===== config.mk =====
export PLATFORM = asap7
export DESIGN_NAME = prbs_burst_ctrl
export DESIGN_NICKNAME = d
export VERILOG_FILES = /design/src/rtl/prbs_burst_ctrl.sv
export SDC_FILE = /design/constraint.sdc
export NUM_CORES = 1
export LEC_CHECK = 0
export BUFFER_PORTS_ARGS = -buffer_cell BUFx4_ASAP7_75t_R
export CORE_MARGIN = 1
export CORE_UTILIZATION = 55
export CORNER = TC
export CTS_CLUSTER_SIZE = 25
export DETAILED_ROUTE_END_ITERATION = 7
export GPL_TIMING_DRIVEN = 0
export PLACE_DENSITY = 0.79
export SYNTH_ARGS = -nofsm -noshare
export SYNTH_HDL_FRONTEND = slang
export SYNTH_SLANG_ARGS = --single-unit
export TNS_END_PERCENT = 50

===== constraint.sdc =====
# times in ps, capacitances in fF
create_clock -name clk -period 1035 [get_ports clk]
set_clock_uncertainty 15 [all_clocks]
set_input_delay 207 -clock clk [delete_from_list [all_inputs] [get_ports clk]]
set_output_delay 207 -clock clk [all_outputs]
set_load 2 [all_outputs]

===== src/rtl/prbs_burst_ctrl.sv =====
// ---------------------------------------------------------------------------
// prbs_burst_ctrl
//
// Emits PRBS data as framed bursts on a valid/ready stream. Each accepted
// start command optionally reseeds the generator, streams burst_len words
// (the final one flagged with out_last), waits gap_len idle cycles and then
// pulses done. abort ends a burst early with an aborted pulse.
//
// Stream handshake: a word transfers in every cycle where out_valid and
// out_ready are both 1. out_valid never depends on out_ready, and while
// out_valid=1 and out_ready=0 the word and out_last hold stable.
//
// Ports:
//   clk, rst     clock and synchronous active-high reset
//   start        burst request, sampled only while idle
//   burst_len    words in the burst, captured on start
//   gap_len      idle cycles after the last word, captured on start
//   restart_seq  reload the generator to LFSR_INIT before the burst
//   abort        terminate the current burst
//   out_data     PRBS word straight from the generator
//   out_valid    out_data is valid
//   out_ready    sink accepts the word
//   out_last     final word of the burst
//   busy         burst in progress (LOAD, RUN or GAP)
//   done         one-cycle pulse on normal completion
//   aborted      one-cycle pulse after an abort
//   word_count   words accepted in the current or most recent burst
//
// Also contains lfsr_prbs_gen, the PRBS word generator used by the
// sequencer.
// ---------------------------------------------------------------------------

// ---------------------------------------------------------------------------
// lfsr_prbs_gen
//
// Advances an LFSR by DATA_WIDTH steps per enabled cycle. data_out is the
// word of bits the LFSR will shift out on the next advance, first bit in the
// MSB (LSB when REVERSE is set), optionally inverted.
//
// Ports:
//   clk, rst   clock and synchronous reset (reloads LFSR_INIT)
//   enable     advance the sequence by one word
//   data_out   current word
// ---------------------------------------------------------------------------
module lfsr_prbs_gen #(
  parameter int                    LFSR_WIDTH  = 31,
  parameter logic [LFSR_WIDTH-1:0] LFSR_POLY   = 31'h10000001,
  parameter logic [LFSR_WIDTH-1:0] LFSR_INIT   = {LFSR_WIDTH{1'b1}},
  parameter string                 LFSR_CONFIG = "FIBONACCI",
  parameter int                    REVERSE     = 0,
  parameter int                    INVERT      = 1,
  parameter int                    DATA_WIDTH  = 8
) (
  input  logic                  clk,
  input  logic                  rst,
  input  logic                  enable,
  output logic [DATA_WIDTH-1:0] data_out
);

  localparam bit IS_GALOIS = (LFSR_CONFIG == "GALOIS");

  logic [LFSR_WIDTH-1:0] state;
  logic [LFSR_WIDTH-1:0] state_next;
  logic [DATA_WIDTH-1:0] word_bits;
  logic                  fb;

  // Unrolled DATA_WIDTH single-bit steps. Bit 0 of the polynomial is the
  // implied constant term and is not a tap.
  always_comb begin
    state_next = state;
    word_bits  = '0;
    fb         = 1'b0;
    for (int i = 0; i < DATA_WIDTH; i++) begin
      fb = state_next[LFSR_WIDTH-1];
      if (IS_GALOIS) begin
        state_next = {state_next[LFSR_WIDTH-2:0], fb};
        for (int j = 1; j < LFSR_WIDTH; j++) begin
          if (LFSR_POLY[j]) state_next[j] = state_next[j] ^ fb;
        end
      end else begin
        for (int j = 1; j < LFSR_WIDTH; j++) begin
          if (LFSR_POLY[j]) fb = fb ^ state_next[j-1];
        end
        state_next = {state_next[LFSR_WIDTH-2:0], fb};
      end
      word_bits[DATA_WIDTH-1-i] = fb;
    end
  end

  always_comb begin
    data_out = '0;
    for (int i = 0; i < DATA_WIDTH; i++) begin
      data_out[i] = (REVERSE != 0) ? word_bits[DATA_WIDTH-1-i] : word_bits[i];
    end
    if (INVERT != 0) data_out = ~data_out;
  end

  always_ff @(posedge clk) begin
    if (rst) begin
      state <= LFSR_INIT;
    end else if (enable) begin
      state <= state_next;
    end
  end

endmodule

module prbs_burst_ctrl #(
  parameter int                    DATA_WIDTH  = 8,
  parameter int                    LEN_WIDTH   = 16,
  parameter int                    GAP_WIDTH   = 8,
  parameter int                    LFSR_WIDTH  = 31,
  parameter logic [LFSR_WIDTH-1:0] LFSR_POLY   = 31'h10000001,
  parameter logic [LFSR_WIDTH-1:0] LFSR_INIT   = {LFSR_WIDTH{1'b1}},
  parameter string                 LFSR_CONFIG = "FIBONACCI",
  parameter int                    REVERSE     = 0,
  parameter int                    INVERT      = 1
) (
  input  logic                  clk,
  input  logic                  rst,
  input  logic                  start,
  input  logic [LEN_WIDTH-1:0]  burst_len,
  input  logic [GAP_WIDTH-1:0]  gap_len,
  input  logic                  restart_seq,
  input  logic                  abort,
  output logic [DATA_WIDTH-1:0] out_data,
  output logic                  out_valid,
  input  logic                  out_ready,
  output logic                  out_last,
  output logic                  busy,
  output logic                  done,
  output logic                  aborted,
  output logic [LEN_WIDTH-1:0]  word_count
);

  typedef enum logic [1:0] {
    IDLE = 2'd0,
    LOAD = 2'd1,
    RUN  = 2'd2,
    GAP  = 2'd3
  } state_t;

  state_t               state;
  state_t               state_n;
  logic [LEN_WIDTH-1:0] len_q;
  logic [GAP_WIDTH-1:0] gap_q;
  logic [GAP_WIDTH-1:0] gap_cnt;
  logic                 reseed_q;
  logic                 gen_reseed;
  logic                 handshake;
  logic                 last_word;
  logic                 done_n;
  logic                 aborted_n;

  assign handshake = out_valid & out_ready;
  assign last_word = (word_count == len_q - 1'b1);

  lfsr_prbs_gen #(
    .LFSR_WIDTH  (LFSR_WIDTH),
    .LFSR_POLY   (LFSR_POLY),
    .LFSR_INIT   (LFSR_INIT),
    .LFSR_CONFIG (LFSR_CONFIG),
    .REVERSE     (REVERSE),
    .INVERT      (INVERT),
    .DATA_WIDTH  (DATA_WIDTH)
  ) u_gen (
    .clk      (clk),
    .rst      (rst | gen_reseed),
    .enable   (handshake),
    .data_out (out_data)
  );

  always_ff @(posedge clk) begin
    if (rst) begin
      state <= IDLE;
    end else begin
      state <= state_n;
    end
  end

  always_comb begin
    state_n    = state;
    out_valid  = 1'b0;
    out_last   = 1'b0;
    busy       = 1'b1;
    gen_reseed = 1'b0;
    done_n     = 1'b0;
    aborted_n  = 1'b0;
    case (state)
      IDLE: begin
        busy = 1'b0;
        if (start) state_n = LOAD;
      end
      LOAD: begin
        // The reseed lands on the same edge that enters RUN, so the first
        // word of a restarted burst is the LFSR_INIT word.
        gen_reseed = reseed_q;
        if (len_q != '0) begin
          state_n = RUN;
        end else if (gap_q != '0) begin
          state_n = GAP;
        end else begin
          state_n = IDLE;
          done_n  = 1'b1;
        end
      end
      RUN: begin
        out_valid = 1'b1;
        out_last  = last_word;
        if (out_ready && last_word) begin
          if (gap_q != '0) begin
            state_n = GAP;
          end else begin
            state_n = IDLE;
            done_n  = 1'b1;
          end
        end
      end
      GAP: begin
        if (gap_cnt == '0) begin
          state_n = IDLE;
          done_n  = 1'b1;
        end
      end
      default: state_n = IDLE;
    endcase
    // Abort overrides any completion decided in the same cycle.
    if (abort && (state != IDLE)) begin
      state_n   = IDLE;
      done_n    = 1'b0;
      aborted_n = 1'b1;
    end
  end

  always_ff @(posedge clk) begin
    if (rst) begin
      len_q      <= '0;
      gap_q      <= '0;
      reseed_q   <= 1'b0;
      gap_cnt    <= '0;
      word_count <= '0;
      done       <= 1'b0;
      aborted    <= 1'b0;
    end else begin
      done    <= done_n;
      aborted <= aborted_n;
      if ((state == IDLE) && start) begin
        len_q      <= burst_len;
        gap_q      <= gap_len;
        reseed_q   <= restart_seq;
        word_count <= '0;
      end else if (handshake) begin
        word_count <= word_count + 1'b1;
      end
      // Preloaded with gap_len-1 outside GAP, so the count runs down to
      // zero over exactly gap_len GAP cycles.
      if (state != GAP) begin
        gap_cnt <= gap_q - 1'b1;
      end else begin
        gap_cnt <= gap_cnt - 1'b1;
      end
    end
  end

endmodule

===== asap7_excerpts/config.mk =====
# From asap7/config.mk (excerpt)
# The design's config.mk overrides what is set with ?=.
export DONT_USE_CELLS          = *x1p*_ASAP7* *xp*_ASAP7*
export DONT_USE_CELLS          += SDF* ICG*
export MIN_ROUTING_LAYER       ?= M2
export MIN_CLK_ROUTING_LAYER   ?= M4
export MAX_ROUTING_LAYER       ?= M7

===== asap7_excerpts/tech.lef =====
# From asap7/lef/asap7_tech_1x_201209.lef (excerpt)
LAYER M1
  TYPE ROUTING ;
  DIRECTION VERTICAL ;
  PITCH 0.036 ;
  WIDTH 0.018 ;
END M1
LAYER M2
  TYPE ROUTING ;
  DIRECTION HORIZONTAL ;
  WIDTH 0.018 ;
  PITCH 0.045 0.036 ;
END M2
LAYER M3
  TYPE ROUTING ;
  DIRECTION VERTICAL ;
  PITCH 0.036 ;
  WIDTH 0.018 ;
END M3
LAYER M4
  TYPE ROUTING ;
  DIRECTION HORIZONTAL ;
  PITCH 0.048 ;
  WIDTH 0.024 ;
END M4
LAYER M5
  TYPE ROUTING ;
  DIRECTION VERTICAL ;
  PITCH 0.048 ;
  WIDTH 0.024 ;
END M5
LAYER M6
  TYPE ROUTING ;
  DIRECTION HORIZONTAL ;
  PITCH 0.064 ;
  WIDTH 0.032 ;
END M6
LAYER M7
  TYPE ROUTING ;
  DIRECTION VERTICAL ;
  PITCH 0.064 ;
  WIDTH 0.032 ;
  TYPE ROUTING ;
  DIRECTION VERTICAL ;
END M7
# From asap7/lef/asap7sc7p5t_28_R_1x_220121a.lef (excerpt)
SITE asap7sc7p5t
  CLASS CORE ;
  SIZE 0.054 BY 0.270 ;
END asap7sc7p5t

===== asap7_excerpts/setRC.tcl =====
# From asap7/setRC.tcl (excerpt)
# Resistance in kohm and capacitance in fF, per um of wire. Final timing uses extracted values instead.
set_layer_rc -layer M2 -resistance 4.62311E-02 -capacitance 1.84542E-01
set_layer_rc -layer M3 -resistance 3.63251E-02 -capacitance 1.53955E-01
set_layer_rc -layer M4 -resistance 2.03083E-02 -capacitance 1.89434E-01
set_layer_rc -layer M5 -resistance 1.93005E-02 -capacitance 1.71593E-01
set_layer_rc -layer M6 -resistance 1.18619E-02 -capacitance 1.76146E-01
set_layer_rc -layer M7 -resistance 1.25311E-02 -capacitance 1.47030E-01
set_wire_rc -signal -resistance 3.23151E-02 -capacitance 1.73323E-01
set_wire_rc -clock -resistance 5.13971E-02 -capacitance 1.44549E-01

===== asap7_excerpts/cells.lib =====
/* Excerpt of the cell library that the flow read, with its values unchanged. It holds, for a
   selection of cell families, the type with the most total area after synthesis. It also covers
   part of the worst setup path after synthesis. Some of that path's arcs have their delay table, in
   full. Units and nominal conditions, the same in each file, are given once. Everything else is
   left out. */
/* asap7/lib/NLDM/asap7sc7p5t_AO_RVT_TT_nldm_211120.lib.gz */
library (asap7sc7p5t_AO_RVT_TT_nldm_211120) {
  delay_model : table_lookup;
  capacitive_load_unit (1,ff);
  leakage_power_unit : "1pW";
  time_unit : "1ps";
  voltage_unit : "1V";
  nom_temperature : 25;
  nom_voltage : 0.7;
  operating_conditions (PVT_0P7V_25C) {
    process : 1;
    temperature : 25;
    voltage : 0.7;
  }
  cell (AO21x1_ASAP7_75t_R) {
    area : 0.08748;
    leakage_power () {
      value : 121.333;
    }
    pin (Y) {
      direction : output;
      function : "(A1 * A2) + (B)";
      max_capacitance : 46.08;
    }
    pin (A1) {
      direction : input;
      capacitance : 0.556025;
    }
    pin (A2) {
      direction : input;
      capacitance : 0.57002;
    }
    pin (B) {
      direction : input;
      capacitance : 0.570737;
    }
  }
}
/* asap7/lib/NLDM/asap7sc7p5t_OA_RVT_TT_nldm_211120.lib.gz */
library (asap7sc7p5t_OA_RVT_TT_nldm_211120) {
  lu_table_template (delay_template_7x7_x1) {
    variable_1 : input_net_transition;
    variable_2 : total_output_net_capacitance;
  }
  cell (OA21x2_ASAP7_75t_R) {
    area : 0.10206;
    pin (Y) {
      direction : output;
      function : "(A1 * B) + (A2 * B)";
      max_capacitance : 92.16;
      timing () {
        related_pin : "A2";
        timing_sense : positive_unate;
        timing_type : combinational;
        cell_rise (delay_template_7x7_x1) {
          index_1 ("5, 10, 20, 40, 80, 160, 320");
          index_2 ("1.44, 2.88, 5.76, 11.52, 23.04, 46.08, 92.16");
          values ( \
            "20.4887, 24.1613, 30.5242, 42.2934, 65.2524, 110.895, 202.052", \
            "21.9589, 25.6327, 31.9927, 43.7654, 66.7226, 112.372, 203.535", \
            "25.0815, 28.7889, 35.1427, 46.9353, 69.8954, 115.543, 206.698", \
            "30.4579, 34.2161, 40.6171, 52.3912, 75.3931, 120.895, 212.078", \
            "37.5219, 41.3087, 47.7612, 59.6693, 82.7728, 128.479, 219.645", \
            "46.9983, 50.9958, 57.5729, 69.4294, 92.5003, 138.457, 229.699", \
            "59.203, 63.6629, 70.8794, 82.654, 105.725, 151.373, 243.092" \
          );
        }
      }
    }
    pin (A1) {
      direction : input;
      capacitance : 0.554684;
    }
    pin (A2) {
      direction : input;
      capacitance : 0.584891;
    }
    pin (B) {
      direction : input;
      capacitance : 0.572654;
    }
  }
}
/* asap7/lib/NLDM/asap7sc7p5t_SEQ_RVT_TT_nldm_220123.lib */
library (asap7sc7p5t_SEQ_RVT_TT_nldm_220123) {
  lu_table_template (delay_template_7x7) {
    variable_1 : input_net_transition;
    variable_2 : total_output_net_capacitance;
  }
  cell (DFFHQNx1_ASAP7_75t_R) {
    area : 0.2916;
    leakage_power () {
      value : 229.737;
    }
    pin (QN) {
      direction : output;
      function : "IQN";
      max_capacitance : 46.08;
      timing () {
        related_pin : "CLK";
        timing_sense : non_unate;
        timing_type : rising_edge;
        cell_rise (delay_template_7x7) {
          index_1 ("5, 10, 20, 40, 80, 160, 320");
          index_2 ("0.72, 1.44, 2.88, 5.76, 11.52, 23.04, 46.08");
          values ( \
            "46.8856, 51.7585, 59.6949, 73.0025, 96.6372, 142.289, 233.065", \
            "48.6113, 53.4897, 61.4278, 74.7336, 98.3684, 144.016, 234.801", \
            "51.8696, 56.7494, 64.6866, 77.9935, 101.628, 147.28, 238.056", \
            "57.2704, 62.1524, 70.0953, 83.3979, 107.046, 152.682, 243.462", \
            "64.7174, 69.5804, 77.5282, 90.8352, 114.478, 160.117, 250.894", \
            "74.8327, 79.7006, 87.6505, 100.964, 124.6, 170.263, 261.046", \
            "88.0252, 92.9301, 100.866, 114.184, 137.832, 183.475, 274.383" \
          );
        }
      }
    }
    pin (CLK) {
      direction : input;
      capacitance : 0.474736;
    }
    pin (D) {
      direction : input;
      capacitance : 0.558822;
    }
    ff (IQN,IQNN) {
      clocked_on : "CLK";
      next_state : "!D";
    }
  }
}
/* asap7/lib/NLDM/asap7sc7p5t_SIMPLE_RVT_TT_nldm_211120.lib.gz */
library (asap7sc7p5t_SIMPLE_RVT_TT_nldm_211120) {
  lu_table_template (delay_template_7x7_x1) {
    variable_1 : input_net_transition;
    variable_2 : total_output_net_capacitance;
  }
  cell (AND4x1_ASAP7_75t_R) {
    area : 0.10206;
    pin (Y) {
      direction : output;
      function : "(A * B * C * D)";
      max_capacitance : 46.08;
      timing () {
        related_pin : "A";
        timing_sense : positive_unate;
        timing_type : combinational;
        cell_rise (delay_template_7x7_x1) {
          index_1 ("5, 10, 20, 40, 80, 160, 320");
          index_2 ("0.72, 1.44, 2.88, 5.76, 11.52, 23.04, 46.08");
          values ( \
            "26.4162, 30.5538, 37.5555, 49.8117, 72.9478, 118.481, 209.32", \
            "27.5484, 31.7214, 38.6715, 50.9295, 74.0567, 119.622, 210.427", \
            "30.1695, 34.3027, 41.2806, 53.5437, 76.6847, 122.23, 213.064", \
            "35.3455, 39.5415, 46.5247, 58.8428, 82.0134, 127.564, 218.403", \
            "42.5399, 46.7576, 53.8977, 66.5194, 89.9489, 135.52, 226.378", \
            "53.2209, 57.5079, 64.6794, 77.1649, 100.572, 146.763, 237.737", \
            "67.9885, 72.8673, 80.2046, 92.7084, 116.077, 162.231, 253.796" \
          );
        }
      }
    }
    pin (A) {
      direction : input;
      capacitance : 0.59462;
    }
    pin (B) {
      direction : input;
      capacitance : 0.552521;
    }
    pin (C) {
      direction : input;
      capacitance : 0.549304;
    }
    pin (D) {
      direction : input;
      capacitance : 0.567779;
    }
  }
  cell (NAND2x1_ASAP7_75t_R) {
    area : 0.08748;
    leakage_power () {
      value : 91.2355;
    }
    pin (Y) {
      direction : output;
      function : "(!A) + (!B)";
      max_capacitance : 46.08;
    }
    pin (A) {
      direction : input;
      capacitance : 0.990183;
    }
    pin (B) {
      direction : input;
      capacitance : 0.990331;
    }
  }
  cell (XNOR2x2_ASAP7_75t_R) {
    area : 0.16038;
    leakage_power () {
      value : 236.537;
    }
    pin (Y) {
      direction : output;
      function : "(A * B) + (!A * !B)";
      max_capacitance : 92.16;
    }
    pin (A) {
      direction : input;
      capacitance : 0.972655;
    }
    pin (B) {
      direction : input;
      capacitance : 0.940348;
    }
  }
}

Use of the excerpt's cells after synthesis

Instances and area:

| cell type                     | number | area (µm²) |
|---|---|---|
| DFFHQNx1                      | 84     | 24.494 |
| NAND2x1                       | 103    | 9.010 |
| AO21x1                        | 45     | 3.937 |
| XNOR2x2                       | 20     | 3.208 |
| AND4x1                        | 17     | 1.735 |
| OA21x2                        | 13     | 1.327 |
| types not in the excerpt (23) | 195    | 18.648 |
| all cells                     | 477    | 62.359 |

Cell delays on the worst setup path before layout

OpenSTA, ideal clock, no wires.

Path type: reg-to-output
Clock arrival at the launching flip-flop: 0.0 ps

Arcs:

| cell type | arc       | transitions  | input transition (ps) | load capacitance (fF) | cell delay (ps) | arrival at the output (ps) |
|---|---|---|---|---|---|---|
| DFFHQNx1  | CLK to QN | rise to rise | 0.0                   | 0.53                  | 43.9            | 43.9 |
| BUFx2     | A to Y    | rise to rise | 16.1                  | 5.29                  | 29.3            | 73.2 |
| AND5x1    | B to Y    | rise to rise | 26.9                  | 3.64                  | 53.4            | 126.6 |
| AND5x1    | E to Y    | rise to rise | 41.6                  | 3.78                  | 57.8            | 184.5 |
| AND4x1    | C to Y    | rise to rise | 42.8                  | 0.58                  | 34.9            | 219.4 |
| OA21x2    | A2 to Y   | rise to rise | 14.2                  | 1.11                  | 22.4            | 241.8 |
| AND4x1    | A to Y    | rise to rise | 10.8                  | 1.05                  | 29.7            | 271.5 |
| AND4x1    | B to Y    | rise to rise | 17.5                  | 2.00                  | 37.6            | 309.0 |

Arrival time: 309.0 ps
Data required time: 813.0 ps
Setup slack: 504.0 ps

==> flow_summary.json <==
{
  "final_util_pct": 64.56,
  "clkPwrFrac_pct": 19.8,
  "ys.flop_type": "DFFHQNx1",
  "crit_top_cell": "AND4x1",
  "slew_headroom_pct": 80.75,
  "p_leak_nw": 66.36,
  "synth_cells": 477,
  "async_flop_share_pct": 0,
  "numCtsBuffers": 9,
  "period_needed_ps": 644.6,
  "cap_viol_max_count": 0,
  "synth_commonest_cells": "NAND2x1, DFFHQNx1, AO21x1",
  "drive_gt1_share_pct": 36.00,
  "internal-power_w": 0.0001786,
  "initial_utilization_pct": 55.95,
  "p_sw_share_pct": 32.03,
  "crit_path_start_kind": "register",
  "syn2layout_area_growth_pct": 15.38,
  "cts_tree": "built",
  "pwr-share-comb_pct": 34.0,
  "yosys-top-cells-area": "DFFHQNx1, NAND2x1, AO21x1",
  "core-area_um2": 111.5,
  "hold_path.class": "register to register",
  "ios": 59,
  "crit_path_start": "len_q[1]",
  "rows": 39,
  "setup_ws_ps": 390.4,
  "place_congestion": 0.5693,
  "grt_max_degree": 13,
  "cts_hold_buf": 0,
  "max_freq_mhz": 1551,
  "antenna_left": 0,
  "worst_slew_pin_slew_ps": 61.59,
  "r2r_start": "state[0]",
  "final_max_slew_viol_count": 0,
  "setup.worst_path.end_class": "primary output",
  "wl_m2_um": 461,
  "path_cells": "BUFx2 > AND5x1 > AND5x1 > AND4x1 > OA21x2 > AND4x1 > AND4x1 > BUFx4",
  "ir_worst_vdd_uv": 1538,
  "synth_top_area_share_pct": 39.28,
  "critPathSlowestCell": "AND5x1",
  "synth.most_common_cell": "NAND2x1",
  "setup-violations-final": 0,
  "status": "finished clean",
  "firstDrtPassIters": 4,
  "yosysUniqueCellTypes": 29,
  "worstSetupPathType": "register to primary output",
  "whs_ps": 49.23,
  "ctsHtreeMaxLevel": 3,
  "fin_crit_sh_pct": 62.28,
  "power_switching_w": 0.00008421,
  "drt-total-wl_um": 1193,
  "cts.sinks": 84,
  "grt_pass1_wl_um": 1948,
  "vias": 4379,
  "dp.final_hpwl_um": 905.3,
  "power.total_w": 0.0002629,
  "diodes": 0,
  "die_x_um": 12.65,
  "cp.arrival_ps": 423,
  "reg2reg_to": "word_count[15]",
  "numPortBuffers": 58,
  "required_ps": 813,
  "detail_route.wl_per_cell_um": 1.900,
  "syn_area_um2": 62.36,
  "yosys_warnings": 1,
  "ff2ff_path_depth": 7,
  "place_ws_ps": 462.4,
  "yosysSeqAreaShare_pct": 39.28,
  "endpoint": "out_last",
  "nNetsFinal": 576,
  "pwr-share-seq_pct": 46.2,
  "clock_latency_ps": 69,
  "syn_nets": 507,
  "vias_per_cell": 6.973,
  "dr_wl_m4_um": 101,
  "grt_usage_pct": 9.235,
  "grt_pass1_vias": 4199,
  "hold_viol": 0,
  "powerDensity_nw_per_um2": 3654,
  "m3_length_um": 594,
  "path_clk_slew_ps": 41,
  "cts_setup_buffers": 0,
  "syn_avg_cell_area_um2": 0.1307,
  "root_buffer": "BUFx2",
  "synth_top_area_cell": "DFFHQNx1",
  "drt_iter0_drc": 80,
  "dieArea_um2": 159.9,
  "ys_seq_elements": 84,
  "fin_setup_tns_ps": 0,
  "drc": 0,
  "cts-resized-gates": 0,
  "clockBufferDepth": 2,
  "rrSetupSlack_ps": 607,
  "cp_slowest_stage_delay_ps": 60,
  "rsz0062_at_grt": "no",
  "grt_overflow": 0,
  "critPathMaxFanout": 7,
  "die_height_um": 12.65
}
## sequential cells by signal, summed over array words and instances, names as in the netlist
signal       cells
u_gen.state     31
len_q           16
word_count      16
gap_cnt          8
gap_q            8
state            2
aborted          1
done             1
reseed_q         1
## per-stage QoR
stage,std cells,area (µm²)
final,628,71.95
after global routing,628,71.95
after CTS,628,71.95
after detailed placement,613,70.55
after global placement,613,70.55
after floorplan,477,62.36
## kinds of logic (layout without fill, tap and decap cells)
logic type | count (synthesis) | after routing | share of synthesized area, %
flip-flops | 84 | 84 | 39.28
AND/OR/NAND/NOR | 202 | 202 | 29.44
XOR/XNOR | 33 | 33 | 8.511
buffers and inverters | 53 | 126 | 4.933
AO/OA/AOI/OAI | 105 | 105 | 17.84
## worst min path at each step
stage	start	endpoint	slack, ps	depth (start not counted)
global route	u_gen.state[7]	u_gen.state[15]	54	2
CTS	u_gen.state[7]	u_gen.state[15]	51	2
finish	u_gen.state[7]	u_gen.state[15]	49	2
detailed placement	u_gen.state[1]	u_gen.state[1]	56	2
floorplan	u_gen.state[28]	u_gen.state[28]	55	2
global placement	u_gen.state[11]	u_gen.state[11]	56	2
## critical path, delay by kind of cell (launching register included)
family	cells	cell delay, ps
compound gates	1	23
buf+inv	2	58
simple gates	5	218
flops	1	55
## cell type report
type / count / area, µm²
sequential: 84 / 24.49
timing repair buffer: 58 / 5.919
multi-input combinational: 340 / 34.79
tap: 78 / 2.274
clock buffer: 15 / 1.400
fill: 606 / 39.50
inverter: 27 / 1.181
buffer: 26 / 1.895
## power by group through the flow
stage / Combinational (W) / Sequential [W] / Clock, W
3_5_place_dp: 0.0000889 / 0.000126 / 0
2_1_floorplan: 0.0000771 / 0.000124 / 0
5_1_grt: 0.0000934 / 0.000122 / 0.0000549
3_3_place_gp: 0.0000879 / 0.000126 / 0
4_1_cts: 0.0000892 / 0.000122 / 0.0000522
6_report: 0.0000894 / 0.000122 / 0.0000520
## per-layer routing
layer  global-route usage [%]  part of all wire, %  up-vias
M4                      4.070                  8.5       52
M7                          0                    0        -
M1                          -                    -     1768
M3                      18.70                   50      229
M2                      20.02                   39     2330
M6                          0                    0        0
M5                      2.345                  2.9        0
## cells in the final DEF, fill, tap and decap left out, types with 12 or more instances in the layout
| cell type | n |
|---|---|
| BUFx4 | 58 |
| XOR2x2 | 12 |
| AND3x1 | 27 |
| AND2x2 | 20 |
| AO21x1 | 45 |
| OA21x2 | 13 |
| XNOR2x2 | 20 |
| AND4x1 | 17 |
| INVx1 | 27 |
| OA211x2 | 27 |
| BUFx2 | 36 |
| DFFHQNx1 | 84 |
| NAND2x1 | 103 |
| OR3x1 | 12 |
Power figures use the tool's default switching activity.
